### config.mk
export PLATFORM = ihp-sg13g2
export DESIGN_NAME = lockout_ctrl_flat
export DESIGN_NICKNAME = d
export VERILOG_FILES = /design/src/rtl/lockout_pkg.sv /design/src/rtl/lockout_ctrl_if.sv /design/src/rtl/lockout_ctrl_down_timer.sv /design/src/rtl/lockout_ctrl.sv /design/src/flat_wrapper.sv
export SDC_FILE = /design/constraint.sdc
export NUM_CORES = 1
export LEC_CHECK = 0
export BUFFER_PORTS_ARGS = -buffer_cell sg13g2_buf_2
export CAP_MARGIN = 10
export CORE_AREA = 20 20 83 86
export CTS_CLUSTER_SIZE = 6
export DETAILED_ROUTE_END_ITERATION = 6
export DIE_AREA = 0 0 103 106
export GPL_TIMING_DRIVEN = 0
export HOLD_SLACK_MARGIN = 0.02
export PLACE_DENSITY = 0.74
export SYNTH_ARGS = -nofsm -noshare
export SYNTH_HDL_FRONTEND = slang
export SYNTH_SLANG_ARGS = --single-unit
export TNS_END_PERCENT = 1
### constraint.sdc
create_clock -name clk -period 1 [get_ports clk]
set_input_delay 0.2 -clock clk [delete_from_list [all_inputs] [get_ports clk]]
set_output_delay 0.2 -clock clk [all_outputs]
set_load 0.005 [all_outputs]
### src/rtl/lockout_pkg.sv
// lockout_pkg: shared types and constants for the lockout controller.
//   - state_t       : controller states
//   - STAT_*        : one-hot status_out codes, one per state
//   - VF_ST_*       : verifier status codes plus decode helpers, so the
//                     verifier status -> vf_done/vf_error mapping lives here
//   - SW_W          : width of the board switch bus
package lockout_pkg;

    localparam int SW_W = 10;

    typedef enum logic [1:0] {
        ST_CLEAR,
        ST_ARMED,
        ST_OPEN,
        ST_LOCKED
    } state_t;

    localparam logic [3:0] STAT_CLEAR  = 4'b1000;
    localparam logic [3:0] STAT_ARMED  = 4'b0001;
    localparam logic [3:0] STAT_OPEN   = 4'b0010;
    localparam logic [3:0] STAT_LOCKED = 4'b0100;

    // Verifier-side status codes (its own one-hot status_out).
    localparam logic [3:0] VF_ST_IDLE  = 4'b0001;
    localparam logic [3:0] VF_ST_ENTRY = 4'b0010;
    localparam logic [3:0] VF_ST_DONE  = 4'b0100;
    localparam logic [3:0] VF_ST_ERROR = 4'b1000;

    function automatic logic vf_is_done(input logic [3:0] vf_status);
        return vf_status == VF_ST_DONE;
    endfunction

    function automatic logic vf_is_error(input logic [3:0] vf_status);
        return vf_status == VF_ST_ERROR;
    endfunction

endpackage

### src/rtl/lockout_ctrl_if.sv
// lockout_ctrl_if: link between the lockout controller and the verifier.
//   vf_sw    : gated switches toward the verifier
//   vf_clear : synchronous return-to-idle for the verifier
//   vf_en    : verifier input enable
//   vf_done  : verifier reached its done state (level)
//   vf_error : verifier reached its error state (level)
// modport master = controller side, slave = verifier side.
interface lockout_ctrl_if;
    import lockout_pkg::*;

    logic [SW_W-1:0] vf_sw;
    logic            vf_clear;
    logic            vf_en;
    logic            vf_done;
    logic            vf_error;

    modport master (
        output vf_sw, vf_clear, vf_en,
        input  vf_done, vf_error
    );

    modport slave (
        input  vf_sw, vf_clear, vf_en,
        output vf_done, vf_error
    );
endinterface

### src/rtl/lockout_ctrl_down_timer.sv
// down_timer: loadable countdown shared by the OPEN and LOCKED states.
//   clk, rst : clock, asynchronous active-high reset (count -> 0)
//   load     : load load_val (wins over en)
//   load_val : value to load
//   en       : decrement by one, stopping at zero
//   zero     : count is zero
module down_timer #(
    parameter int W = 8
) (
    input  logic         clk,
    input  logic         rst,
    input  logic         load,
    input  logic [W-1:0] load_val,
    input  logic         en,
    output logic         zero
);
    logic [W-1:0] count;

    always_ff @(posedge clk or posedge rst) begin
        if (rst) begin
            count <= '0;
        end else if (load) begin
            count <= load_val;
        end else if (en && (count != '0)) begin
            count <= count - W'(1);
        end
    end

    assign zero = (count == '0);
endmodule

### src/rtl/lockout_ctrl.sv
// lockout_ctrl: sequences a password verifier. Restarts it after every
// attempt, counts consecutive failures, locks it out for LOCK_CYCLES after
// MAX_FAILS failures, and holds `unlocked` for OPEN_CYCLES after a success.
//   clk, rst   : clock, asynchronous active-high reset
//   sw_in      : raw board switches
//   relock     : early exit from OPEN
//   vf         : verifier link (gated switches, clear, enable, done/error)
//   unlocked   : access granted (OPEN)
//   locked     : lockout active (LOCKED)
//   fail_cnt   : consecutive failures so far
//   status_out : one-hot state code
module lockout_ctrl
    import lockout_pkg::*;
#(
    parameter int MAX_FAILS   = 3,
    parameter int OPEN_CYCLES = 100,
    parameter int LOCK_CYCLES = 1000
) (
    input  logic                           clk,
    input  logic                           rst,
    input  logic [SW_W-1:0]                sw_in,
    input  logic                           relock,
    lockout_ctrl_if.master                 vf,
    output logic                           unlocked,
    output logic                           locked,
    output logic [$clog2(MAX_FAILS+1)-1:0] fail_cnt,
    output logic [3:0]                     status_out
);
    localparam int TMR_MAX = (OPEN_CYCLES > LOCK_CYCLES) ? OPEN_CYCLES : LOCK_CYCLES;
    localparam int TMR_W   = $clog2(TMR_MAX + 1);
    localparam int FCNT_W  = $clog2(MAX_FAILS + 1);

    localparam logic [FCNT_W-1:0] FAIL_LIMIT = FCNT_W'(MAX_FAILS);

    state_t            state, state_nxt;
    logic [FCNT_W-1:0] fail_nxt;
    logic [FCNT_W-1:0] fail_inc;
    logic              tmr_load;
    logic [TMR_W-1:0]  tmr_val;
    logic              tmr_en;
    logic              tmr_zero;

    down_timer #(.W(TMR_W)) u_timer (
        .clk      (clk),
        .rst      (rst),
        .load     (tmr_load),
        .load_val (tmr_val),
        .en       (tmr_en),
        .zero     (tmr_zero)
    );

    always_ff @(posedge clk or posedge rst) begin
        if (rst) begin
            state    <= ST_CLEAR;
            fail_cnt <= '0;
        end else begin
            state    <= state_nxt;
            fail_cnt <= fail_nxt;
        end
    end

    // Saturating increment; the counter never wraps past MAX_FAILS.
    assign fail_inc = (fail_cnt == FAIL_LIMIT) ? fail_cnt : fail_cnt + FCNT_W'(1);

    always_comb begin
        state_nxt = state;
        fail_nxt  = fail_cnt;
        tmr_load  = 1'b0;
        tmr_val   = '0;
        tmr_en    = 1'b0;
        unique case (state)
            ST_CLEAR: begin
                state_nxt = ST_ARMED;
            end
            ST_ARMED: begin
                // error takes precedence over done
                if (vf.vf_error) begin
                    fail_nxt = fail_inc;
                    if (fail_inc == FAIL_LIMIT) begin
                        state_nxt = ST_LOCKED;
                        tmr_load  = 1'b1;
                        tmr_val   = TMR_W'(LOCK_CYCLES - 1);
                    end else begin
                        state_nxt = ST_CLEAR;
                    end
                end else if (vf.vf_done) begin
                    fail_nxt  = '0;
                    state_nxt = ST_OPEN;
                    tmr_load  = 1'b1;
                    tmr_val   = TMR_W'(OPEN_CYCLES - 1);
                end
            end
            ST_OPEN: begin
                tmr_en = 1'b1;
                if (tmr_zero || relock) begin
                    state_nxt = ST_CLEAR;
                end
            end
            ST_LOCKED: begin
                tmr_en = 1'b1;
                if (tmr_zero) begin
                    fail_nxt  = '0;
                    state_nxt = ST_CLEAR;
                end
            end
        endcase
    end

    always_comb begin
        status_out = STAT_CLEAR;
        unique case (state)
            ST_CLEAR:  status_out = STAT_CLEAR;
            ST_ARMED:  status_out = STAT_ARMED;
            ST_OPEN:   status_out = STAT_OPEN;
            ST_LOCKED: status_out = STAT_LOCKED;
        endcase
    end

    assign vf.vf_clear = (state == ST_CLEAR);
    assign vf.vf_en    = (state == ST_ARMED);
    assign vf.vf_sw    = vf.vf_en ? sw_in : '0;
    assign unlocked    = (state == ST_OPEN);
    assign locked      = (state == ST_LOCKED);
endmodule

### src/flat_wrapper.sv
// flat-port wrapper written by rule: the top's interface ports become plain ports
module lockout_ctrl_flat import lockout_pkg::*;
#(
    parameter int MAX_FAILS   = 3,
    parameter int OPEN_CYCLES = 100,
    parameter int LOCK_CYCLES = 1000
)
  (clk, rst, sw_in, relock, unlocked, locked, fail_cnt, status_out, vf_vf_sw, vf_vf_clear, vf_vf_en, vf_vf_done, vf_vf_error);
  lockout_ctrl_if vf_i ();
  input  logic clk;
  input  logic rst;
  input  logic [SW_W-1:0] sw_in;
  input  logic relock;
  output logic unlocked;
  output logic locked;
  output logic [$clog2(MAX_FAILS+1)-1:0] fail_cnt;
  output logic [3:0] status_out;
  output wire logic [$bits(vf_i.vf_sw)-1:0] vf_vf_sw;
  output wire logic [$bits(vf_i.vf_clear)-1:0] vf_vf_clear;
  output wire logic [$bits(vf_i.vf_en)-1:0] vf_vf_en;
  input wire logic [$bits(vf_i.vf_done)-1:0] vf_vf_done;
  input wire logic [$bits(vf_i.vf_error)-1:0] vf_vf_error;
  assign vf_vf_sw = vf_i.vf_sw;
  assign vf_vf_clear = vf_i.vf_clear;
  assign vf_vf_en = vf_i.vf_en;
  assign vf_i.vf_done = vf_vf_done;
  assign vf_i.vf_error = vf_vf_error;
  lockout_ctrl #(.MAX_FAILS(MAX_FAILS), .OPEN_CYCLES(OPEN_CYCLES), .LOCK_CYCLES(LOCK_CYCLES)) u_core (.clk(clk), .rst(rst), .sw_in(sw_in), .relock(relock), .vf(vf_i), .unlocked(unlocked), .locked(locked), .fail_cnt(fail_cnt), .status_out(status_out));
endmodule
==> results of run 1 <==
[final timing paths]
kind                                                     start                                  end  depth (start not counted)
max in group asynchronous                                  rst       u_core.fail_cnt[0]$_DFFE_PP0P_                          3
min                                                     relock          u_core.state[1]$_DFFE_PP0P_                          2
max reg2reg                        u_core.state[1]$_DFFE_PP0P_  u_core.u_timer.count[7]$_DFFE_PP0P_                          7
min in group asynchronous                                  rst  u_core.u_timer.count[4]$_DFFE_PP0P_                          3
max                                u_core.state[1]$_DFFE_PP0P_                          vf_vf_sw[3]                          6
min reg2reg                u_core.u_timer.count[6]$_DFFE_PP0P_  u_core.u_timer.count[6]$_DFFE_PP0P_                          2
[synth_stat cells (all sizes together)]
cell type / n / area, sq um
a21o: 3 / 38.1
a21oi: 8 / 72.6
a221oi: 3 / 43.5
a22oi: 3 / 32.5
and2: 15 / 136
and3: 1 / 12.7
and4: 2 / 29.0
buf: 8 / 76.2
dfrbpq: 14 / 686
inv: 6 / 32.7
mux2: 2 / 36.3
nand2: 9 / 65.3
nand2b: 4 / 36.3
nand3: 5 / 45.4
nand3b: 3 / 38.1
nand4: 1 / 10.9
nor2: 13 / 94.3
nor2b: 3 / 30.8
nor3: 5 / 45.4
nor4: 1 / 21.8
o21ai: 9 / 81.6
or2: 1 / 9.07
[flip-flops by register name, summed over array words and instances (netlist names)]
signal	cells
u_core.state	2
u_core.u_timer.count	10
u_core.fail_cnt	2
[power by group through the flow]
| stage | Combinational, mW | Sequential, mW | Clock (mW) |
|---|---|---|---|
| after global placement | 0.0373 | 0.725 | 0 |
| after floorplan | 0.0151 | 0.725 | 0 |
| after detailed placement | 0.0410 | 0.725 | 0 |
| after global routing | 0.0453 | 0.709 | 0.195 |
| final | 0.0414 | 0.711 | 0.177 |
| after CTS | 0.0412 | 0.710 | 0.178 |
[worst max-delay path: cells and delay by family, from the launching register on]
| kind | cells | cell delay, ps |
|---|---|---|
| DFF | 1 | 220 |
| buffers and inverters | 4 | 340 |
| and+or+nand+nor | 2 | 130 |
[through the flow]
| step | hold WS [ps] | setup slack, ps | total power, mW | setup TNS [ps] | utilization |
|---|---|---|---|---|---|
| 2_1_floorplan | 285 | 123 | 0.740 | 0 | - |
| 3_3_place_gp | 317 | -32.1 | 0.762 | -65.3 | 0.525 |
| 3_5_place_dp | 327 | -234 | 0.766 | -2460 | 0.535 |
| 4_1_cts | 157 | -108 | 0.929 | -1100 | 0.568 |
| 5_1_grt | 177 | -120 | 0.949 | -1850 | 0.573 |
| 6_report | 156 | -73.9 | 0.929 | -701 | 0.573 |
[kinds of logic (layout without fill, tap and decap cells)]
kind of cell | count (synthesis) | count (layout) | synth area share
and+or+nand+nor | 63 | 63 | 0.343
AOI/OAI and AO/OA | 26 | 26 | 0.160
DFF | 14 | 14 | 0.410
buffers and inverters | 14 | 61 | 0.0650
muxes | 2 | 2 | 0.0217
[per-layer routing]
layer	vias to the layer above	wire length, um	global-route usage
Metal3	46	1550	0.0704
Metal4	2	175	0
Metal1	515	-	-
Metal5	-	14	0
Metal2	462	2520	0.165
[layout make-up]
type                       instances  area share
buffer                             7      0.0260
clock buffer                       3      0.0126
inverter                           6      0.0185
multi-input combinational         91       0.418
sequential                        14       0.322
timing repair buffer              45       0.203
[repair_timing]
| item | CTS | global route |
|---|---|---|
| hold buffers | 0 | 0 |
| setup endpoints to repair | 28 | 30 |
| setup buffers | 6 | 1 |
| gates resized for setup | 18 | 9 |
| pin swaps | 4 | 8 |
[placed cells by master, fill, tap and decap left out, types with 4 or more instances in the layout]
cell	n
buf_2	41
and2_1	14
buf_1	11
nor2_1	10
o21ai_1	9
nand2_1	9
dfrbpq_1	9
a21oi_1	8
nand3_1	5
dfrbpq_2	5
nor3_1	4
inv_1	4
nand2b_1	4
==> flow_summary.toml, run 1 <==
[outcome]
outcome = "finished, violations left"
violations = "negative setup slack"

[sta]
clock_skew_ps = 10.4
rsz0062_at_grt = "yes"
setup_violations = 14
tightest_slew_ps = 233
drv_fanout = 0
fin_ws_ps = -73.9
slew_violations = 0
hold_violations = 0
relSlewSlack = 0.907
timing.fmax_mhz = 931
fin_crit_sh = 1.07
period_needed_ps = 1070

[synthesis]
syn-num-nets = 134
synth_area_sq_mm = 0.00167
postSynthAreaPerCell_sq_um = 14.1
ys_seq_area_frac = 0.410
synth_warnings = 1
synth_cell_types = 25
ys_ff_latch = 14
synth_cells = 119

[finish]
n_antenna_cell = 0
drive_gt1_frac = 0.361
stdcell_count = 166
nNetsFinal = 183
seq_area_sq_um = 695
n_fill_cell = 218
multiInputGateArea_sq_um = 904
fin_area_sq_mm = 0.00216
area_growth_pct = 29.0

[route]
drt_wl_total_um = 4260
routed-via-count = 1025
drc = 0
firstDrtPassIters = 4
antenna_left = 0
wl_per_cell_um = 25.7
drt_iter0_drc = 94
avgViaCountPerCell = 6.17

[flow_run]
drv_cap = 0

[floorplanning]
pin_count = 35
core-area_sq_mm = 0.00377
die_h_um = 106
initial_utilization = 0.444
die_area_sq_mm = 0.0109
die_x_um = 103
tapCellCount = 0
rows = 16

[setup_path]
worstSetupEndpointType = "output pin"
critPathArrivalTime_ps = 870
cp_cell_sequence = "buf_8, nor2b_2, buf_2, buf_8, and2_1, buf_2"
worst-setup-path-type = "reg -> out"
slowest_stage = "dfrbpq_2"
setup.worst_path.start_class = "flip-flop"
slowest_delay_ps = 220
cp_max_fo = 8
rrSetupSlack_ps = -30
critical_path_required_ps = 800

[clock_tree]
cts.sinks = 14
htreeDepth = 1
cts_tree = "built"
cts-root-buf = "buf_2"
clk_pin_slew_ps = 90
cts_made_buffers = 3
insertion_delay_ps = 180
clockBufferDepth = 2

[power_and_ir_drop]
p_int_mw = 0.793
pwr-share-comb = 0.045
p_per_area_mw_per_mm2 = 430
switching_share = 0.147
leakagePower_nw = 114
power.switching_mw = 0.136
seqPwrFrac = 0.765
ir_drop_mv = 10.6
clockPowerShare = 0.191

[grt]
first_global_vias = 966
grt_max_degree = 9
antenna_found_initial = 0
gr-usage-all-layers = 0.0551
grt_pass1_wl_um = 6610
gr-total-overflow = 0

[placement]
portBuffers = 34
dp_cells = 158
hpwl_um = 3280
postPlaceCellArea_sq_mm = 0.00202
finalWeightedCongestion = 0.523

[hold_path]
worstHoldPathType = "in -> reg"
No activity file was read; power rests on OpenSTA's default activity.
==> run 2: changes to the inputs <==
--- a/config.mk
+++ b/config.mk
@@ -7,13 +7,13 @@
 export LEC_CHECK = 0
 export BUFFER_PORTS_ARGS = -buffer_cell sg13g2_buf_2
 export CAP_MARGIN = 10
-export CORE_AREA = 20 20 83 86
+export CORE_MARGIN = 20
+export CORE_UTILIZATION = 39
 export CTS_CLUSTER_SIZE = 6
 export DETAILED_ROUTE_END_ITERATION = 6
-export DIE_AREA = 0 0 103 106
 export GPL_TIMING_DRIVEN = 0
 export HOLD_SLACK_MARGIN = 0.02
-export PLACE_DENSITY = 0.74
+export PLACE_DENSITY = 0.69
 export SYNTH_ARGS = -nofsm -noshare
 export SYNTH_HDL_FRONTEND = slang
 export SYNTH_SLANG_ARGS = --single-unit
==> run 2 against run 1 <==
Compared with the run above: power fell by 0.33%; critical path depth did not move; final area rose by 1.7%; clock skew fell by 2.4 ps; sequential share of layout area fell by 0.70 points; the run still ends with negative setup slack unresolved; flip-flop and latch count did not move; register-to-register slack got worse by 40 ps; first-iteration DRC count rose by 4.3%; clock power barely moved; sequential power barely moved.
==> flow_summary.toml, run 2 (synthesis gave the netlist of run 1 again) <==
[sta]
timing.fmax_mhz = 925
hold_violations = 0
fin_ws_ps = -81.3
setup_violations = 15
relSlewSlack = 0.903
period_needed_ps = 1080
drv_fanout = 0
fin_crit_sh = 1.08
tightest_slew_ps = 243
rsz0062_at_grt = "yes"
slew_violations = 0
clock_skew_ps = 8.00

[clock_tree]
cts.sinks = 14
insertion_delay_ps = 180
cts-root-buf = "buf_2"
clk_pin_slew_ps = 80
cts_made_buffers = 3
clockBufferDepth = 2
hold_buffers = 0
htreeDepth = 1
cts_tree = "built"

[route]
firstDrtPassIters = 4
antenna_left = 0
avgViaCountPerCell = 6.13
drt_iter0_drc = 98
drt_wl_total_um = 4100
drc = 0
wl_per_cell_um = 24.5
routed-via-count = 1024

[finish]
drive_gt1_frac = 0.341
seq_area_sq_um = 691
n_antenna_cell = 0
area_growth_pct = 31.2
final_cell_mix = "buf_2 (40), and2_1 (14), buf_1 (12), dfrbpq_1 (11), nor2_1 (10)"
reg_top3 = "u_core.u_timer.count (10), u_core.fail_cnt (2), u_core.state (2)"
n_fill_cell = 219
fin_area_sq_mm = 0.00220
final_common_cell = "buf_2"
multiInputGateArea_sq_um = 900
nNetsFinal = 184
largest_register = "u_core.u_timer.count"
largest_register_ffs = 10

[grt]
gr-total-overflow = 0
grt_max_degree = 9
first_global_vias = 993
antenna_found_initial = 0
grt_pass1_wl_um = 6310
gr-usage-all-layers = 0.0523

[floorplanning]
initial_utilization = 0.424
die_area_sq_mm = 0.0111
core-area_sq_mm = 0.00395
die_x_um = 106
die_h_um = 106
tapCellCount = 0
pin_count = 35
rows = 16

[power_and_ir_drop]
p_per_area_mw_per_mm2 = 422
leakagePower_nw = 125
ir_drop_mv = 4.01
power_mw = 0.926

[setup_path]
cp_cell_sequence = "buf_8, nor2b_2, buf_8, buf_16, and2_1, buf_2"
critical_path_required_ps = 800
slowest_delay_ps = 210
slowest_stage = "dfrbpq_2"
cp_max_fo = 8
worst-setup-path-type = "reg -> out"
path_common_cell = "buf_8"
worstSetupEndpointType = "output pin"
critPathArrivalTime_ps = 880
setup.worst_path.start_class = "flip-flop"

[placement]
finalWeightedCongestion = 0.520
portBuffers = 34
postPlaceCellArea_sq_mm = 0.00202
hpwl_um = 3150

[outcome]
violations = "negative setup slack"
outcome = "finished, violations left"

[flow_run]
drv_cap = 0

[hold_path]
worstHoldPathType = "in -> reg"
## run 2: metal layers
layer	track usage	share of wire	wire length, um	up-vias
Metal1	-	-	-	516
Metal2	0.142	0.57	2330	476
Metal4	0	0.033	137	0
Metal3	0.0760	0.40	1630	32
Metal5	0	0	0	-
## run 2: layout make-up
| cell class | count | area share |
|---|---|---|
| Timing Repair Buffer | 46 | 0.213 |
| Multi-Input combinational cell | 91 | 0.410 |
| Inverter | 6 | 0.0182 |
| Buffer | 7 | 0.0322 |
| Clock buffer | 3 | 0.0124 |
| Sequential cell | 14 | 0.315 |
## run 2: power by group
part           internal, mW  total [mW]  switching [mW]
sequential            0.711       0.711               0
clock                0.0606       0.174           0.114
combinational        0.0211      0.0410          0.0199
## run 2: per-stage QoR
step | util | hold slack [ps] | setup WS [ps] | cells | setup TNS [ps]
5_1_grt | 0.557 | 145 | -146 | 167 | -2260
4_1_cts | 0.540 | 150 | -123 | 165 | -1180
2_1_floorplan | - | 285 | 123 | 119 | 0
6_report | 0.557 | 161 | -81.3 | 167 | -771
3_5_place_dp | 0.511 | 320 | -270 | 158 | -3150
3_3_place_gp | 0.502 | 316 | -58.9 | 153 | -119
## run 2: repair_timing
item	in CTS	in global routing
resized for setup	17	9
pin swaps	8	2
setup endpoints to repair	29	30
setup buffers	5	3
hold endpoints to repair	0	0
## run 2: path summary, 6_finish.rpt
| check | from | endpoint | slack [ps] | cells past startpoint |
|---|---|---|---|---|
| max | u_core.state[1]$_DFFE_PP0P_ | vf_vf_sw[4] | -80 | 6 |
| min | relock | u_core.state[1]$_DFFE_PP0P_ | 160 | 2 |
| max reg2reg | u_core.state[1]$_DFFE_PP0P_ | u_core.u_timer.count[7]$_DFFE_PP0P_ | -70 | 7 |
| min reg2reg | u_core.u_timer.count[9]$_DFFE_PP0P_ | u_core.u_timer.count[9]$_DFFE_PP0P_ | 350 | 2 |
| max in group asynchronous | rst | u_core.u_timer.count[4]$_DFFE_PP0P_ | 250 | 4 |
| min in group asynchronous | rst | u_core.state[1]$_DFFE_PP0P_ | 430 | 3 |
## run 2: critical path: cells and delay by family, from the launching register on
family | cells | cell delay [ps]
and+or+nand+nor | 2 | 160
DFF | 1 | 210
buffers and inverters | 4 | 330
==> run 3: changes to the inputs <==
--- a/config.mk
+++ b/config.mk
@@ -7,14 +7,15 @@
 export LEC_CHECK = 0
 export BUFFER_PORTS_ARGS = -buffer_cell sg13g2_buf_2
 export CAP_MARGIN = 10
-export CORE_MARGIN = 20
 export CORE_UTILIZATION = 39
 export CTS_CLUSTER_SIZE = 6
 export DETAILED_ROUTE_END_ITERATION = 6
 export GPL_TIMING_DRIVEN = 0
 export HOLD_SLACK_MARGIN = 0.02
 export PLACE_DENSITY = 0.69
+export SLEW_MARGIN = 20
 export SYNTH_ARGS = -nofsm -noshare
 export SYNTH_HDL_FRONTEND = slang
+export SYNTH_HIERARCHICAL = 1
 export SYNTH_SLANG_ARGS = --single-unit
 export TNS_END_PERCENT = 1
==> run 3 against run 2 <==
Compared with the run above: the run still ends with negative setup slack unresolved; clock power up 8%; worst setup slack worse by 49 ps; sequential power up 83%; worst hold slack better by 81 ps; register-to-register slack worse by 60 ps; power rose to 3.5 times the previous value; area after synthesis up 2.8%; final cell count up 14%; first-iteration DRC count down 19%; critical path type is now reg -> reg.
==> flow_summary.toml, run 3 <==
[clock_tree]
insertion_delay_ps = 180
clockBufferDepth = 2
htreeDepth = 1
hold_buffers = 0
cts-root-buf = "buf_2"
cts_tree = "built"
clk_pin_slew_ps = 80
cts.sinks = 14
cts_made_buffers = 3

[floorplanning]
rows = 17
die_area_sq_mm = 0.0103
tapCellCount = 0
initial_utilization = 0.407
core-area_sq_mm = 0.00423
die_x_um = 101
pin_count = 35
die_h_um = 101

[synthesis]
synth_cells = 121
synth_area_sq_mm = 0.00172
yosys.area.top_type = "dfrbpq_1"
yosysMostFrequentCell = "dfrbpq_1"
synth_warnings = 5
ys_seq_area_frac = 0.398
synth.top_cells.by_area = "dfrbpq_1 (40%), and2_1 (5.8%), a22oi_1 (5.7%)"
ys_ff_latch = 14
synth-simple-area-share = 0.346
synth-xor-area-share = 0
synth_compound_area_frac = 0.135
synth_common_cells = "dfrbpq_1 (14), and2_1 (11), inv_1 (11)"
synth_top_area_share = 0.398
synthMuxAreaShare = 0.0422
dominantRegCellSynth = "dfrbpq_1"
synth_cell_types = 29
synth_comb_area_leader = "simple AND/OR/NAND/NOR gates"
postSynthAreaPerCell_sq_um = 14.2

[setup_path]
cp_cell_sequence = "nor3_2, nand3_1, nor2_2, nand2b_2, and3_1, mux2_1"
worstRegToRegCells = 6
critical_path_required_ps = 1080
rr_startpoint = "u_core/u_timer/count[9]$_DFFE_PP0P_"
worst-setup-path-type = "reg -> reg"
rrSetupSlack_ps = -130
worst_r2r_endpoint = "u_core/fail_cnt[0]$_DFFE_PP0P_"
endpoint = "u_core/fail_cnt[0]$_DFFE_PP0P_"
slowest_delay_ps = 210
cp_max_fo = 3
worstSetupEndpointType = "flip-flop"
setup.worst_path.start_class = "flip-flop"
critPathArrivalTime_ps = 1210
crit_start = "u_core/u_timer/count[9]$_DFFE_PP0P_"
slowest_stage = "dfrbpq_2"

[sta]
drv_fanout = 0
period_needed_ps = 1130
fin_ws_ps = -130
holdWs_ps = 242
hold_violations = 0
setup_violations = 26
timing.fmax_mhz = 885
slew_violations = 0
fin_crit_sh = 1.13
setup_tns_ps = -1800
rsz0062_at_grt = "yes"
tightest_slew_ps = 259
relSlewSlack = 0.897
clock_skew_ps = 4.60

[hold_path]
worstHoldPathType = "in -> reg"
holdPathStages = 3

[grt]
antenna_found_initial = 0
grt_max_degree = 9
first_global_vias = 1049
busiest_layer = "Metal2"
metal4_usage = 0
gr-usage-all-layers = 0.0579
metal3_usage = 0.0822
gr-total-overflow = 0
grtUsagemetal2 = 0.160
grt_pass1_wl_um = 6750

[route]
drt_wl_total_um = 4380
antenna_left = 0
drc = 0
wl_metal4_um = 253
routed-via-count = 1098
wl_metal2_um = 2440
avgViaCountPerCell = 5.78
wl_per_cell_um = 23.0
metal3WireLength_um = 1690
firstDrtPassIters = 4
drt_iter0_drc = 79

[power_and_ir_drop]
power_mw = 3.22
leakagePower_nw = 128
p_per_area_mw_per_mm2 = 1310
ir_drop_mv = 12.7

[finish]
nNetsFinal = 206
area_growth_pct = 42.9
final_common_cell = "buf_2"
drive_gt1_frac = 0.400
fin_area_sq_mm = 0.00246
largest_register_ffs = 10
largest_register = "u_core/u_timer/count"
final_cell_mix = "buf_2 (45), buf_1 (24), and2_1 (11), inv_1 (10)"
n_antenna_cell = 0
reg_top3 = "u_core/u_timer/count (10), u_core/fail_cnt (2), u_core/state (2)"

[outcome]
outcome = "finished, violations left"
violations = "negative setup slack"

[placement]
portBuffers = 34
postPlaceCellArea_sq_mm = 0.00208
finalWeightedCongestion = 0.519
hpwl_um = 3170

[flow_run]
drv_cap = 0
==> run 3: cell types whose count changed in the layout (fill, tap and decap cells not counted), sizes merged, moves of 5 or more <==
cell / previous run / this run
a22oi: 3 / 9
inv: 6 / 11
buf: 56 / 75
nor2: 13 / 6
==> run 3: kinds of logic after synthesis <==
kind of cell | count (synthesis)
AND/OR/NAND/NOR | 61
AO/OA/AOI/OAI | 23
buffers and inverters | 18
flip-flops | 14
multiplexers | 4
other | 1
==> run 3: timing repair <==
item	4_1_cts	5_1_grt
resized for setup	20	18
pin swaps	11	9
setup endpoints to repair	29	29
gates cloned	0	0
setup buffers	17	9
hold endpoints to repair	0	0
==> run 3: cell type report <==
class | count | area [sq um]
buffer | 7 | 70.8
clock buffer | 4 | 34.5
fill | 235 | 1770
inverter | 11 | 61.7
multi-input combinational | 88 | 936
sequential | 14 | 702
tie | 2 | 14.5
timing repair buffer | 64 | 640
==> run 3: critical path: cells and delay by family (launching register included) <==
kind / cells / cell delay [ps]
mux: 1 / 160
simple gates: 5 / 650
flops: 1 / 210
==> run 3: per-stage QoR <==
| step | setup slack, ps | utilization | instances |
|---|---|---|---|
| after global routing | -212 | 0.582 | 190 |
| final | -130 | 0.582 | 190 |
| after global placement | -276 | 0.483 | 156 |
| after CTS | -123 | 0.554 | 183 |
| after floorplan | -70.4 | - | 122 |
| after detailed placement | -385 | 0.493 | 162 |
==> run 3: power breakdown <==
group | switching, mW | internal (mW)
Sequential | 0.184 | 1.11
Combinational | 0.753 | 0.986
Clock | 0.117 | 0.0717
==> run 3: worst min-delay path by stage <==
stage	from	to	slack (ps)
after detailed placement	u_core/fail_cnt[0]$_DFFE_PP0P_	u_core/fail_cnt[1]$_DFFE_PP0P_	330
after global placement	u_core/fail_cnt[0]$_DFFE_PP0P_	u_core/fail_cnt[1]$_DFFE_PP0P_	330
final	vf_vf_error	u_core/fail_cnt[1]$_DFFE_PP0P_	240
after floorplan	u_core/u_timer/count[9]$_DFFE_PP0P_	u_core/u_timer/count[9]$_DFFE_PP0P_	300
after CTS	vf_vf_error	u_core/fail_cnt[1]$_DFFE_PP0P_	240
after global routing	rst	u_core/u_timer/count[5]$_DFFE_PP0P_	250
==> run 3: metal layers <==
metal / vias to the layer above / part of all wire
Metal5: - / 0
Metal4: 0 / 0.058
Metal3: 43 / 0.39
Metal2: 499 / 0.56
Metal1: 556 / -
